**src/rtl/rtype_sequencer_pkg.sv**
```systemverilog
// Shared types and constants for the R-type sequencer and its decoder.
package rtype_sequencer_pkg;

  typedef enum logic [2:0] {
    S_IDLE      = 3'd0,
    S_FETCH     = 3'd1,
    S_DECODE    = 3'd2,
    S_EXECUTE   = 3'd3,
    S_WRITEBACK = 3'd4,
    S_FAULT     = 3'd5
  } state_e;

  localparam logic [5:0] R_TYPE    = 6'b000000;

  localparam logic [5:0] FUNCT_ADD = 6'b100000;
  localparam logic [5:0] FUNCT_SUB = 6'b100010;
  localparam logic [5:0] FUNCT_AND = 6'b100100;
  localparam logic [5:0] FUNCT_OR  = 6'b100101;
  localparam logic [5:0] FUNCT_SLT = 6'b101010;

  localparam logic [2:0] ALUOP_AND = 3'b000;
  localparam logic [2:0] ALUOP_OR  = 3'b001;
  localparam logic [2:0] ALUOP_ADD = 3'b010;
  localparam logic [2:0] ALUOP_SUB = 3'b110;
  localparam logic [2:0] ALUOP_SLT = 3'b111;

  typedef enum logic [1:0] {
    FC_NONE    = 2'b00,
    FC_OPCODE  = 2'b01,
    FC_FUNCT   = 2'b10,
    FC_TIMEOUT = 2'b11
  } fault_code_e;

  // Datapath control bundle, registered as one unit.
  typedef struct packed {
    logic       reg_dst;
    logic       mem_to_reg;
    logic       alu_src;
    logic       reg_write;
    logic [2:0] alu_op;
  } ctrl_t;

  function automatic logic [5:0] opcode_of(input logic [31:0] w);
    return w[31:26];
  endfunction

  function automatic logic [5:0] funct_of(input logic [31:0] w);
    return w[5:0];
  endfunction

endpackage

```
**src/rtl/rtype_sequencer_if.sv**
```systemverilog
// Instruction-memory fetch handshake between the sequencer and imem.
interface rtype_sequencer_if #(
  parameter int ADDR_W = 32
);
  logic              imem_req;
  logic [ADDR_W-1:0] imem_addr;
  logic              imem_ack;
  logic [31:0]       imem_rdata;

  modport master (output imem_req, imem_addr, input  imem_ack, imem_rdata);
  modport slave  (input  imem_req, imem_addr, output imem_ack, imem_rdata);
endinterface

```
**src/rtl/rtype_sequencer_alu_funct_decoder.sv**
```systemverilog
// R-type funct field to ALU operation; legal=0 for any unsupported funct.
module alu_funct_decoder
  import rtype_sequencer_pkg::*;
(
  input  logic [5:0] funct,
  output logic [2:0] alu_op,
  output logic       legal
);

  // Table lookup; illegal functs return ALUOP 000.
  always_comb begin
    alu_op = ALUOP_AND;
    legal  = 1'b1;
    case (funct)
      FUNCT_ADD: alu_op = ALUOP_ADD;
      FUNCT_SUB: alu_op = ALUOP_SUB;
      FUNCT_AND: alu_op = ALUOP_AND;
      FUNCT_OR:  alu_op = ALUOP_OR;
      FUNCT_SLT: alu_op = ALUOP_SLT;
      default:   legal  = 1'b0;
    endcase
  end

endmodule

```
**src/rtl/rtype_sequencer.sv**
```systemverilog
// Multi-cycle R-type sequencer: fetch over req/ack, decode, execute,
// write back. Owns PC, IR, fetch wait counter and retired counter.
// All outputs are flops loaded from the next-state decode (Moore).
module rtype_sequencer
  import rtype_sequencer_pkg::*;
#(
  parameter int              ADDR_W   = 32,
  parameter logic [ADDR_W-1:0] RESET_PC = '0,
  parameter int              TIMEOUT  = 16,
  parameter int              CNT_W    = 16
) (
  input  logic               clk,
  input  logic               rst_n,
  input  logic               start,
  input  logic               stop,
  rtype_sequencer_if.master  imem,
  output logic [31:0]        instr,
  output logic               RegDst,
  output logic               MemToReg,
  output logic               ALUsrc,
  output logic               RegWrite,
  output logic [2:0]         ALUOP,
  output logic               busy,
  output logic               fault,
  output logic [1:0]         fault_code,
  output logic [CNT_W-1:0]   retired
);

  localparam int                WCNT_W = $clog2(TIMEOUT + 1);
  localparam logic [WCNT_W-1:0] TMO    = WCNT_W'(TIMEOUT);

  state_e            state_q, state_d;
  logic [ADDR_W-1:0] pc_q, pc_d;
  logic [31:0]       ir_q, ir_d;
  logic [WCNT_W-1:0] wcnt_q, wcnt_d, wcnt_inc;
  logic [CNT_W-1:0]  ret_q, ret_d;
  logic              stop_seen_q, stop_seen_d;
  fault_code_e       fc_q, fc_d;
  ctrl_t             ctrl_q, ctrl_d;
  logic              req_q, req_d;
  logic              busy_q, busy_d;

  logic [2:0]        dec_op;
  logic              dec_legal;

  alu_funct_decoder u_dec (
    .funct  (funct_of(ir_q)),
    .alu_op (dec_op),
    .legal  (dec_legal)
  );

  assign wcnt_inc = wcnt_q + WCNT_W'(1);

  // Next-state, datapath registers and registered-output decode.
  always_comb begin
    state_d     = state_q;
    pc_d        = pc_q;
    ir_d        = ir_q;
    wcnt_d      = wcnt_q;
    ret_d       = ret_q;
    stop_seen_d = stop_seen_q;
    fc_d        = fc_q;

    case (state_q)
      S_IDLE: begin
        if (start) begin
          state_d     = S_FETCH;
          wcnt_d      = '0;
          // start+stop together: run exactly one instruction
          stop_seen_d = stop;
        end
      end
      S_FETCH: begin
        if (stop) stop_seen_d = 1'b1;
        if (imem.imem_ack) begin
          ir_d    = imem.imem_rdata;
          state_d = S_DECODE;
        end else begin
          wcnt_d = wcnt_inc;
          if (wcnt_inc == TMO) begin
            state_d = S_FAULT;
            fc_d    = FC_TIMEOUT;
          end
        end
      end
      S_DECODE: begin
        if (stop) stop_seen_d = 1'b1;
        if (opcode_of(ir_q) != R_TYPE) begin
          state_d = S_FAULT;
          fc_d    = FC_OPCODE;
        end else if (!dec_legal) begin
          state_d = S_FAULT;
          fc_d    = FC_FUNCT;
        end else begin
          state_d = S_EXECUTE;
        end
      end
      S_EXECUTE: begin
        if (stop) stop_seen_d = 1'b1;
        state_d = S_WRITEBACK;
      end
      S_WRITEBACK: begin
        pc_d  = pc_q + ADDR_W'(4);
        ret_d = ret_q + CNT_W'(1);
        if (stop_seen_q || stop) begin
          state_d = S_IDLE;
        end else begin
          state_d     = S_FETCH;
          wcnt_d      = '0;
          stop_seen_d = 1'b0;
        end
      end
      S_FAULT: state_d = S_FAULT;
      default: state_d = S_IDLE;
    endcase

    req_d  = (state_d == S_FETCH);
    busy_d = (state_d == S_FETCH) || (state_d == S_DECODE) ||
             (state_d == S_EXECUTE) || (state_d == S_WRITEBACK);

    ctrl_d = '0;
    if (state_d == S_EXECUTE || state_d == S_WRITEBACK) begin
      ctrl_d.reg_dst   = 1'b1;
      ctrl_d.alu_op    = dec_op;
      ctrl_d.reg_write = (state_d == S_WRITEBACK);
    end
  end

  // State and output registers; async reset aborts any cycle in flight.
  always_ff @(posedge clk or negedge rst_n) begin
    if (!rst_n) begin
      state_q     <= S_IDLE;
      pc_q        <= RESET_PC;
      ir_q        <= '0;
      wcnt_q      <= '0;
      ret_q       <= '0;
      stop_seen_q <= 1'b0;
      fc_q        <= FC_NONE;
      ctrl_q      <= '0;
      req_q       <= 1'b0;
      busy_q      <= 1'b0;
    end else begin
      state_q     <= state_d;
      pc_q        <= pc_d;
      ir_q        <= ir_d;
      wcnt_q      <= wcnt_d;
      ret_q       <= ret_d;
      stop_seen_q <= stop_seen_d;
      fc_q        <= fc_d;
      ctrl_q      <= ctrl_d;
      req_q       <= req_d;
      busy_q      <= busy_d;
    end
  end

  assign imem.imem_req  = req_q;
  assign imem.imem_addr = pc_q;
  assign instr          = ir_q;
  assign RegDst         = ctrl_q.reg_dst;
  assign MemToReg       = ctrl_q.mem_to_reg;
  assign ALUsrc         = ctrl_q.alu_src;
  assign RegWrite       = ctrl_q.reg_write;
  assign ALUOP          = ctrl_q.alu_op;
  assign busy           = busy_q;
  assign fault          = (fc_q != FC_NONE);
  assign fault_code     = fc_q;
  assign retired        = ret_q;

endmodule

```
**src/flat_wrapper.sv**
```systemverilog
// flat-port wrapper written by rule: the top's interface ports become plain ports
module rtype_sequencer_flat import rtype_sequencer_pkg::*;
#(
  parameter int              ADDR_W   = 32,
  parameter logic [ADDR_W-1:0] RESET_PC = '0,
  parameter int              TIMEOUT  = 16,
  parameter int              CNT_W    = 16
)
  (clk, rst_n, start, stop, instr, RegDst, MemToReg, ALUsrc, RegWrite, ALUOP, busy, fault, fault_code, retired, imem_imem_req, imem_imem_addr, imem_imem_ack, imem_imem_rdata);
  rtype_sequencer_if #(.ADDR_W(ADDR_W)) imem_i ();
  input  logic clk;
  input  logic rst_n;
  input  logic start;
  input  logic stop;
  output logic [31:0] instr;
  output logic RegDst;
  output logic MemToReg;
  output logic ALUsrc;
  output logic RegWrite;
  output logic [2:0] ALUOP;
  output logic busy;
  output logic fault;
  output logic [1:0] fault_code;
  output logic [CNT_W-1:0] retired;
  output wire logic [$bits(imem_i.imem_req)-1:0] imem_imem_req;
  output wire logic [$bits(imem_i.imem_addr)-1:0] imem_imem_addr;
  input wire logic [$bits(imem_i.imem_ack)-1:0] imem_imem_ack;
  input wire logic [$bits(imem_i.imem_rdata)-1:0] imem_imem_rdata;
  assign imem_imem_req = imem_i.imem_req;
  assign imem_imem_addr = imem_i.imem_addr;
  assign imem_i.imem_ack = imem_imem_ack;
  assign imem_i.imem_rdata = imem_imem_rdata;
  rtype_sequencer #(.ADDR_W(ADDR_W), .RESET_PC(RESET_PC), .TIMEOUT(TIMEOUT), .CNT_W(CNT_W)) u_core (.clk(clk), .rst_n(rst_n), .start(start), .stop(stop), .imem(imem_i), .instr(instr), .RegDst(RegDst), .MemToReg(MemToReg), .ALUsrc(ALUsrc), .RegWrite(RegWrite), .ALUOP(ALUOP), .busy(busy), .fault(fault), .fault_code(fault_code), .retired(retired));
endmodule
```
**config.mk**
```make
export PLATFORM = asap7
export DESIGN_NAME = rtype_sequencer_flat
export DESIGN_NICKNAME = d
export VERILOG_FILES = /design/src/rtl/rtype_sequencer_pkg.sv /design/src/rtl/rtype_sequencer_if.sv /design/src/rtl/rtype_sequencer_alu_funct_decoder.sv /design/src/rtl/rtype_sequencer.sv /design/src/flat_wrapper.sv
export SDC_FILE = /design/constraint.sdc
export NUM_CORES = 1
export LEC_CHECK = 0
export BUFFER_PORTS_ARGS = -buffer_cell BUFx2_ASAP7_75t_R
export CAP_MARGIN = 20
export CORE_MARGIN = 0.5
export CORE_UTILIZATION = 49
export CORNER = BC
export DETAILED_ROUTE_END_ITERATION = 10
export PLACE_DENSITY = 0.74
export REMOVE_ABC_BUFFERS = 1
export SLEW_MARGIN = 5
export SYNTH_ARGS = -nofsm -noshare
export SYNTH_HDL_FRONTEND = slang
export SYNTH_SLANG_ARGS = --single-unit
```
**constraint.sdc**
```tcl
# times in ps, capacitances in fF
create_clock -name clk -period 215 [get_ports clk]
set_input_delay 0 -clock clk [delete_from_list [all_inputs] [get_ports clk]]
set_output_delay 0 -clock clk [all_outputs]
set_load 2 [all_outputs]
```
==> run metrics, run 1 <==
reg2reg start u_core.imem.imem_addr[3]; I/O Buffers about 120; vias in the first global route 5276; commonest non-fill, non-tap cell in the layout BUFx2; CP max FO 4; power share of the clock group 0.467; Worst-Skew Late Latency a little under 50 ps; final antenna-violating net count 0; total number of vias 5437; leakage approximately 55 nW; RSZ-0062 raised after global routing true; HP Class in2async; Yosys Warn Count 1; M2 wire length 485 um; Die H ~13 um; Logic pwr share 0.098; Synth Instances 460; clock sinks 96; DRC viols 0; Setup crit end kind flip-flop; R2R setup slack 5 ps; # placed instances 773; Yosys cell types 33; clock tree buffer depth 2; Max Clock Skew roughly 3.5 ps; M4 wire len around 180 um; Worst-path clk slew ~21 ps; Clock H-tree levels 3; Fmax 4760 MHz; CP arrival 247 ps; share of total power in sequential cells 0.435; vias per cell roughly 6.0; cell internal pwr 594 uW; top_reg_cell synth DFFASRHQNx1; CP Class reg2reg; HPWL Detailed 993 um; Fin Setup TNS 0 ps; Pins Over Slew Limit 0; M3 WL 720 um; R2R cell count 6; WP buf/inv 1; NetSw 274 uW; hold_ws -1.53 ps; startpoint types flip-flop; core area roughly 140 um2; hold violation count in the final report 2; non-filler instance count after layout approximately 900; Switching Fraction 0.316; placed cell areas approximately 85 um2; Pwr Total 868 uW; mapped cell area 68.8 um2; DRT Pass-1 Iters 3; min Tclk post-route 210 ps; Core Rows 43; 1st-iter DRT viols around 120; CP max stage cell DFFASRHQNx1; Avg WL per Cell between 1.5 and 2 um; largest net degree at the start of global routing 36; Pwr Density 9040 nW/um2; Initial Utilization 0.503; final WL 1440 um; most frequent cells in the layout 234 x BUFx2, 98 x INVx1, 96 x DFFASRHQNx1, 96 x TIEHIx1, 39 x AO21x1; Final setup viols 0; area grow syn2layout 39.7%; first-pass GRT wire length 2390 um; crit-path cells OR3x1, OR4x1, OR4x2, BUFx3, OR3x1, XNOR2x2; cts bufs inserted 9; status finished, violations left; ys async rst share 1.00; CTS root buf BUFx4; CTS tree done; share of cells above drive strength 1 0.444; gr usage total 0.112; Overflow after GRT 0; Max VDD drop 0.00464 V; Seq/Total Area, Yosys 0.529; Critical Path RT 252 ps; layout net count 852; die extent in x 12.8 um; I/O pin cnt approximately 130; period utilization 0.978; Max-Cap Viols 0; worst slew pin tran 112 ps; Antenna Cells 0; #FFs+latches synth 96; violated checks hold timing; Rel. slew slack 0.649; RR Endpoint u_core.imem.imem_addr[27]; design area 96.0 um2; die area 165 um2; gpl congestion roughly 0.55; CP top delay family simple AND/OR/NAND/NOR gates; CP most frequent cell OR3x1; Post-Syn Area per Cell 0.149 um2; max incr delay on CP 48 ps
through the flow:
stage               hold WS (ps)   util  setup slack (ps)
global placement            16.6  0.624             -2.02
global route               0.116  0.703            -0.805
detailed placement          16.7  0.624             -3.52
floorplan                  -16.9      -              -114
finish                     -1.53  0.703              4.76
CTS                        0.640  0.697            0.0941
cells in the mapped netlist, types with 3 or more instances:
cell type,number,area share
AND3x1,38,0.048
AO21x1,39,0.050
OAI22x1,3,0.0064
OR3x1,23,0.029
OR3x4,4,0.0076
BUFx6f,4,0.0085
INVx1,99,0.063
NOR2x1,7,0.0089
XNOR2x2,34,0.079
AND2x2,9,0.011
OR4x2,6,0.010
NAND2x1,13,0.017
OR5x1,11,0.019
DFFASRHQNx1,96,0.53
AO32x1,3,0.0051
OA21x2,9,0.013
BUFx2,18,0.019
OR2x2,7,0.0089
XNOR2x1,8,0.020
OAI21x1,7,0.012
OR4x1,7,0.010
metal layers:
| metal | GRT usage | up-vias | part of all wire |
|---|---|---|---|
| M7 | 0 | - | 0 |
| M6 | 0 | 0 | 0 |
| M5 | 0.0397 | 0 | 0.036 |
| M4 | 0.0360 | 73 | 0.12 |
| M3 | 0.231 | 390 | 0.50 |
| M2 | 0.245 | 2898 | 0.34 |
| M1 | - | 2076 | - |
timing repair:
item,in CTS,in global routing
gates resized for setup,1,6
cloned,0,0
setup buffers,2,6
pin swaps,7,7
endpoints found under the setup margin,11,40
hold buffers,109,0
endpoints found under the hold margin,71,0
sequential cells by signal, summed over array words and instances, names as in the netlist:
register / flops
u_core.ALUOP: 3
u_core.RegDst: 1
u_core.RegWrite: 1
u_core.busy: 1
u_core.fault_code: 2
u_core.imem.imem_addr: 30
u_core.imem.imem_req: 1
u_core.instr: 32
u_core.retired: 16
u_core.state_q: 3
u_core.stop_seen_q: 1
u_core.wcnt_q: 5
power by group through the flow:
stage / clock network (mW) / logic [mW] / registers, mW
after CTS: 0.409 / 0.0829 / 0.378
after detailed placement: 0 / 0.0531 / 0.391
after global routing: 0.428 / 0.0902 / 0.378
after global placement: 0 / 0.0526 / 0.391
final: 0.405 / 0.0850 / 0.378
after floorplan: 0 / 0.0171 / 0.391
worst reg2reg max path: cells and delay by family, from the launching register on:
family	cells	stage delay [ps]
xor+xnor	1	21
flops	1	48
buf+inv	1	18
simple gates	4	113
how the worst max path moves through the flow:
| stage | start | slack, ps | cells past startpoint | to |
|---|---|---|---|---|
| 2_1_floorplan | u_core.state_q[0] | -114 | 5 | u_core.fault_code[0] |
| 4_1_cts | u_core.imem.imem_addr[3] | 0.09 | 5 | u_core.imem.imem_addr[29] |
| 6_report | u_core.imem.imem_addr[3] | 5 | 6 | u_core.imem.imem_addr[27] |
| 3_5_place_dp | u_core.imem.imem_addr[3] | -4 | 6 | u_core.imem.imem_addr[28] |
| 5_1_grt | u_core.imem.imem_addr[4] | -0.8 | 5 | u_core.imem.imem_addr[29] |
| 3_3_place_gp | u_core.imem.imem_addr[3] | -2 | 6 | u_core.imem.imem_addr[26] |
area by class of cell:
class                   instances  area, um2
well taps                      86       2.51
flip-flops and latches         96       36.4
tie cells                     100       4.37
repair buffers                269       20.7
multi-input cells             240       26.0
clock buffers                  12       1.46
inverters                      99       4.34
fillers                       675       40.6
clock inverters                 4      0.306
kinds of logic after synthesis:
| group | Yosys count | synth area share |
|---|---|---|
| AO/OA/AOI/OAI | 66 | 0.0961 |
| XOR/XNOR | 42 | 0.0997 |
| buffers and inverters | 122 | 0.0918 |
| flip-flops | 96 | 0.529 |
| other | 2 | 0.00127 |
| AND/OR/NAND/NOR | 132 | 0.182 |
(Power assumes the default switching activity.)
==> inputs of run 2 (changes only) <==
--- a/config.mk
+++ b/config.mk
@@ -7,8 +7,10 @@
 export LEC_CHECK = 0
 export BUFFER_PORTS_ARGS = -buffer_cell BUFx2_ASAP7_75t_R
 export CAP_MARGIN = 20
+export CELL_PAD_IN_SITES_DETAIL_PLACEMENT = 1
+export CELL_PAD_IN_SITES_GLOBAL_PLACEMENT = 1
 export CORE_MARGIN = 0.5
-export CORE_UTILIZATION = 49
+export CORE_UTILIZATION = 39
 export CORNER = BC
 export DETAILED_ROUTE_END_ITERATION = 10
 export PLACE_DENSITY = 0.74
==> run metrics, run 2 (synthesis results as in run 1) <==
status complete, no violations; Worst-path clk slew 23 ps; Hold Startpoint imem_imem_rdata[22]; area grow syn2layout 39.6%; share of cells above drive strength 1 0.441; R2R setup slack 1 ps; CP arrival 249 ps; Largest register FFs 32; DRT Pass-1 Iters 3; Avg WL per Cell 1.89 um; core area approximately 180 um2; Antenna Cells 0; Clock H-tree levels 3; Logic pwr share 0.109; final antenna-violating net count 0; Core Rows 49; Initial Utilization 0.393; Max Clock Skew 3.45 ps; design area around 96 um2; reg2reg start u_core.imem.imem_addr[9]; Critical Path RT 250 ps; largest net degree at the start of global routing 53; leakage about 53 nW; NetSw 284 uW; Die H 14.3 um; layout net count 850; DRC viols 0; clock sinks 96; Setup crit end kind flip-flop; HP Class in2reg; most frequent cells in the layout 235 x BUFx2, 99 x INVx1, 96 x DFFASRHQNx1, 96 x TIEHIx1, 39 x AO21x1; cts bufs inserted 9; power share of the clock group 0.476; pre-CTS WS -2.86 ps; clock tree buffer depth 2; hold violation count in the final report 0; CP max FO 10; gr usage total 0.105; total number of vias 5557; share of total power in sequential cells 0.415; 1st-iter DRT viols 167; Fmax 4680 MHz; # placed instances 786; first-pass GRT wire length 2790 um; fill cell count 1318; min Tclk post-route 214 ps; CP Class reg2reg; Max VDD drop 0.00442 V; Switching Fraction 0.312; commonest non-fill, non-tap cell in the layout BUFx2; final setup margin approximately 1.1 ps; final WL 1730 um; CTS tree done; die extent in x 14.3 um; CTS root buf BUFx4; period utilization 0.995; Rel. slew slack 0.650; WHS Path Cells 6; vias in the first global route between 5000 and 6000; non-filler instance count after layout 916; Max-Cap Viols 0; HPWL Detailed about 1100 um; Pwr Density 9490 nW/um2; I/O pin cnt 129; Hold EP u_core.instr[22]; R2R cell count 5; startpoint types flip-flop; I/O Buffers roughly 120; worst slew pin tran 112 ps; placed cell areas 85.7 um2; Overflow after GRT 0; cell internal pwr 627 uW; Final setup viols 0; Layout Utilization 0.548; die area 204 um2; vias per cell between 6 and 7; Pins Over Slew Limit 0; RR Endpoint u_core.imem.imem_addr[18]; Worst-Skew Late Latency 49 ps; gpl congestion 0.570; RSZ-0062 raised after global routing true
## run 2: timing repair
| action | in CTS | in global routing |
|---|---|---|
| resized for setup | 0 | 2 |
| setup endpoints to repair | 7 | 23 |
| setup buffers | 1 | 2 |
| hold buffers | 110 | 1 |
| pin swaps | 3 | 2 |
| endpoints found under the hold margin | 65 | 1 |
## run 2: worst max-delay path by stage
| stage | depth (start not counted) | slack, ps | end | start |
|---|---|---|---|---|
| 4_1_cts | 5 | 2 | u_core.imem.imem_addr[29] | u_core.imem.imem_addr[17] |
| 5_1_grt | 6 | -1 | u_core.imem.imem_addr[18] | u_core.state_q[2] |
| 2_1_floorplan | 5 | -114 | u_core.fault_code[0] | u_core.state_q[0] |
| 3_5_place_dp | 6 | -3 | u_core.imem.imem_addr[28] | u_core.imem.imem_addr[4] |
| 6_report | 5 | 1 | u_core.imem.imem_addr[18] | u_core.imem.imem_addr[9] |
| 3_3_place_gp | 6 | 2 | u_core.imem.imem_addr[26] | u_core.imem.imem_addr[4] |
## run 2: per-stage QoR
| stage | setup TNS (ps) | power, mW | hold slack (ps) |
|---|---|---|---|
| after floorplan | -3464 | 0.408 | -16.9 |
| after global placement | 0 | 0.443 | 11.0 |
| after detailed placement | -4.90 | 0.443 | 12.6 |
| after CTS | 0 | 0.911 | 1.20 |
| after global routing | -1.77 | 0.941 | 4.19 |
| final | 0 | 0.911 | 6.36 |
## run 2: area by class of cell
| class | instances | area, um2 | share of cell area |
|---|---|---|---|
| clock buffers | 13 | 1.68 | 0.0175 |
| well taps | 98 | 2.86 | 0.0298 |
| clock inverters | 3 | 0.248 | 0.00258 |
| multi-input cells | 240 | 26.0 | 0.271 |
| repair buffers | 267 | 20.1 | 0.209 |
| inverters | 99 | 4.33 | 0.0451 |
| tie cells | 100 | 4.37 | 0.0456 |
| flip-flops and latches | 96 | 36.4 | 0.379 |
## run 2: power groups by stage
| stage | Clock, mW | Combinational, mW | Sequential [mW] |
|---|---|---|---|
| 5_1_grt | 0.459 | 0.105 | 0.378 |
| 3_3_place_gp | 0 | 0.0518 | 0.391 |
| 2_1_floorplan | 0 | 0.0171 | 0.391 |
| 3_5_place_dp | 0 | 0.0524 | 0.391 |
| 4_1_cts | 0.439 | 0.0944 | 0.378 |
| 6_report | 0.434 | 0.0992 | 0.378 |
## run 2: per-layer routing
metal | part of all wire | track usage | routed length (um)
M7 | 0 | 0 | 0
M6 | 0 | 0 | 0
M5 | 0.031 | 0.0323 | 54
M4 | 0.090 | 0.0366 | 155
M3 | 0.52 | 0.219 | 892
M2 | 0.36 | 0.225 | 627
## run 2: worst max-delay path, cell delays in order (launching register included)
cell and delay, ps:
DFFASRHQNx1 51, OR5x1 45, OR5x1 38, BUFx6f 17, OR5x1 37, XNOR2x1 10
==> inputs of run 3 (changes only) <==
--- a/config.mk
+++ b/config.mk
@@ -15,6 +15,7 @@
 export DETAILED_ROUTE_END_ITERATION = 10
 export PLACE_DENSITY = 0.74
 export REMOVE_ABC_BUFFERS = 1
+export SETUP_SLACK_MARGIN = 50.0
 export SLEW_MARGIN = 5
 export SYNTH_ARGS = -nofsm -noshare
 export SYNTH_HDL_FRONTEND = slang
==> run metrics, run 3 (synthesis results as in run 1) <==
vias in the first global route between 5000 and 6000; Switching Fraction 0.314; CP arrival roughly 240 ps; # placed instances 786; placed cell areas 85.7 um2; layout net count between 900 and 1000; HP Class in2async; gpl congestion between 0.5 and 0.6; WP buf/inv 2; HPWL Detailed 1100 um; final antenna-violating net count 0; Die H 14.3 um; Pins Over Slew Limit 0; min Tclk post-route 208 ps; Setup crit end kind flip-flop; worst slew pin tran about 140 ps; Critical Path RT 251 ps; I/O pin cnt ~130; die extent in x 14.3 um; CP most frequent cell OR5x1; clock tree buffer depth 2; Clock H-tree levels 3; Avg WL per Cell 2.00 um; area grow syn2layout 51.8%; CTS tree done; share of cells above drive strength 1 0.491; NetSw roughly 290 uW; Rel. slew slack 0.577; clock sinks 96; CP max FO 10; design area 104 um2; CP max stage cell DFFASRHQNx1; Worst-Skew Late Latency 49 ps; startpoint types flip-flop; CP Class reg2reg; Max VDD drop around 0.0042 V; total number of vias 5913; Max-Cap Viols 0; fill cell count approximately 1300; Logic pwr share 0.109; cts bufs inserted 9; Pwr Density 8750 nW/um2; most frequent cells in the layout 232 x BUFx2, 96 x INVx1, 96 x DFFASRHQNx1, 96 x TIEHIx1, 57 x BUFx3; vias per cell 6.08; share of total power in sequential cells 0.414; largest net degree at the start of global routing 53; violated checks hold timing; max incr delay on CP 49 ps; CTS root buf BUFx4; Max Clock Skew 3.90 ps; Overflow after GRT 0; status finished, violations left; RSZ-0062 raised after global routing true; hold_ws -2.54 ps; I/O Buffers 124; Worst-path clk slew 22 ps; core area 175 um2; Pwr Total 914 uW; die area 204 um2; gr usage total 0.115; period utilization 0.967; 1st-iter DRT viols 97; Fmax 4810 MHz; cell internal pwr 627 uW; crit-path cells BUFx3, OR4x1, OR5x1, BUFx6f, OR5x1, XNOR2x1; leakage between 60 and 70 nW; final WL slightly below 2000 um; hold violation count in the final report 1; non-filler instance count after layout just under 1000; Final setup viols 0; Initial Utilization 0.393; DRT Pass-1 Iters 2; DRC viols 0; power share of the clock group 0.477; CP top delay family simple AND/OR/NAND/NOR gates; Largest register FFs 32; first-pass GRT wire length 3020 um; Core Rows 49; commonest non-fill, non-tap cell in the layout BUFx2; Antenna Cells 0
-- run 3: stage by stage --
stage	worst slack [ps]	util	hold WS, ps	TNS, ps
floorplan	-114	-	-16.9	-3464
global placement	1.60	0.489	11.0	0
detailed placement	-2.86	0.489	12.6	-4.90
CTS	5.60	0.583	1.20	0
global route	1.07	0.596	0.0845	0
finish	7.01	0.596	-2.54	0
-- run 3: layout make-up --
class                           instances  area, um2  share of cell area
Tap cell                               98       2.86              0.0274
Multi-Input combinational cell        240       26.7               0.256
Timing Repair Buffer                  324       27.7               0.265
Clock buffer                           13       1.68              0.0161
Inverter                               99       4.42              0.0423
Clock inverter                          3      0.248             0.00237
Tie cell                              100       4.37              0.0419
Sequential cell                        96       36.4               0.349
-- run 3: tightest hold or removal path: stages --
cell	delay [ps]
BUFx2	10
BUFx2	11
BUFx2	12
BUFx2	14
BUFx6f	17
-- run 3: final timing paths --
path	start	end	slack, ps	cells past startpoint
setup / recovery	u_core.state_q[2]	u_core.imem.imem_addr[28]	7	6
hold / removal	rst_n	u_core.imem.imem_addr[13]	-3	5
setup reg to reg	u_core.state_q[2]	u_core.imem.imem_addr[28]	7	6
hold reg to reg	u_core.imem.imem_addr[18]	u_core.imem.imem_addr[18]	46	2
max in group asynchronous	rst_n	u_core.instr[31]	173	5
min in group clk	start	u_core.stop_seen_q	2	6
-- run 3: layer usage --
layer | routed length (um) | GRT usage | part of all wire
M4 | 185 | 0.0398 | 0.095
M2 | 660 | 0.239 | 0.34
M7 | 0 | 0 | 0
M5 | 53 | 0.0309 | 0.027
M3 | 1050 | 0.251 | 0.54
M6 | 0 | 0 | 0
-- run 3: what timing repair did --
| item | 4_1_cts | 5_1_grt |
|---|---|---|
| pin swaps | 72 | 44 |
| setup endpoints to repair | 84 | 90 |
| gates resized for setup | 58 | 15 |
| setup buffers | 40 | 17 |
| hold buffers | 108 | 0 |
| cloned | 6 | 0 |
| endpoints found under the hold margin | 66 | 0 |
-- run 3: power by group through the flow --
stage               Combinational, mW  Clock, mW  Sequential [mW]
global route                    0.105      0.460            0.378
global placement               0.0518          0            0.391
CTS                            0.0952      0.439            0.378
floorplan                      0.0171          0            0.391
finish                         0.0998      0.436            0.378
detailed placement             0.0524          0            0.391
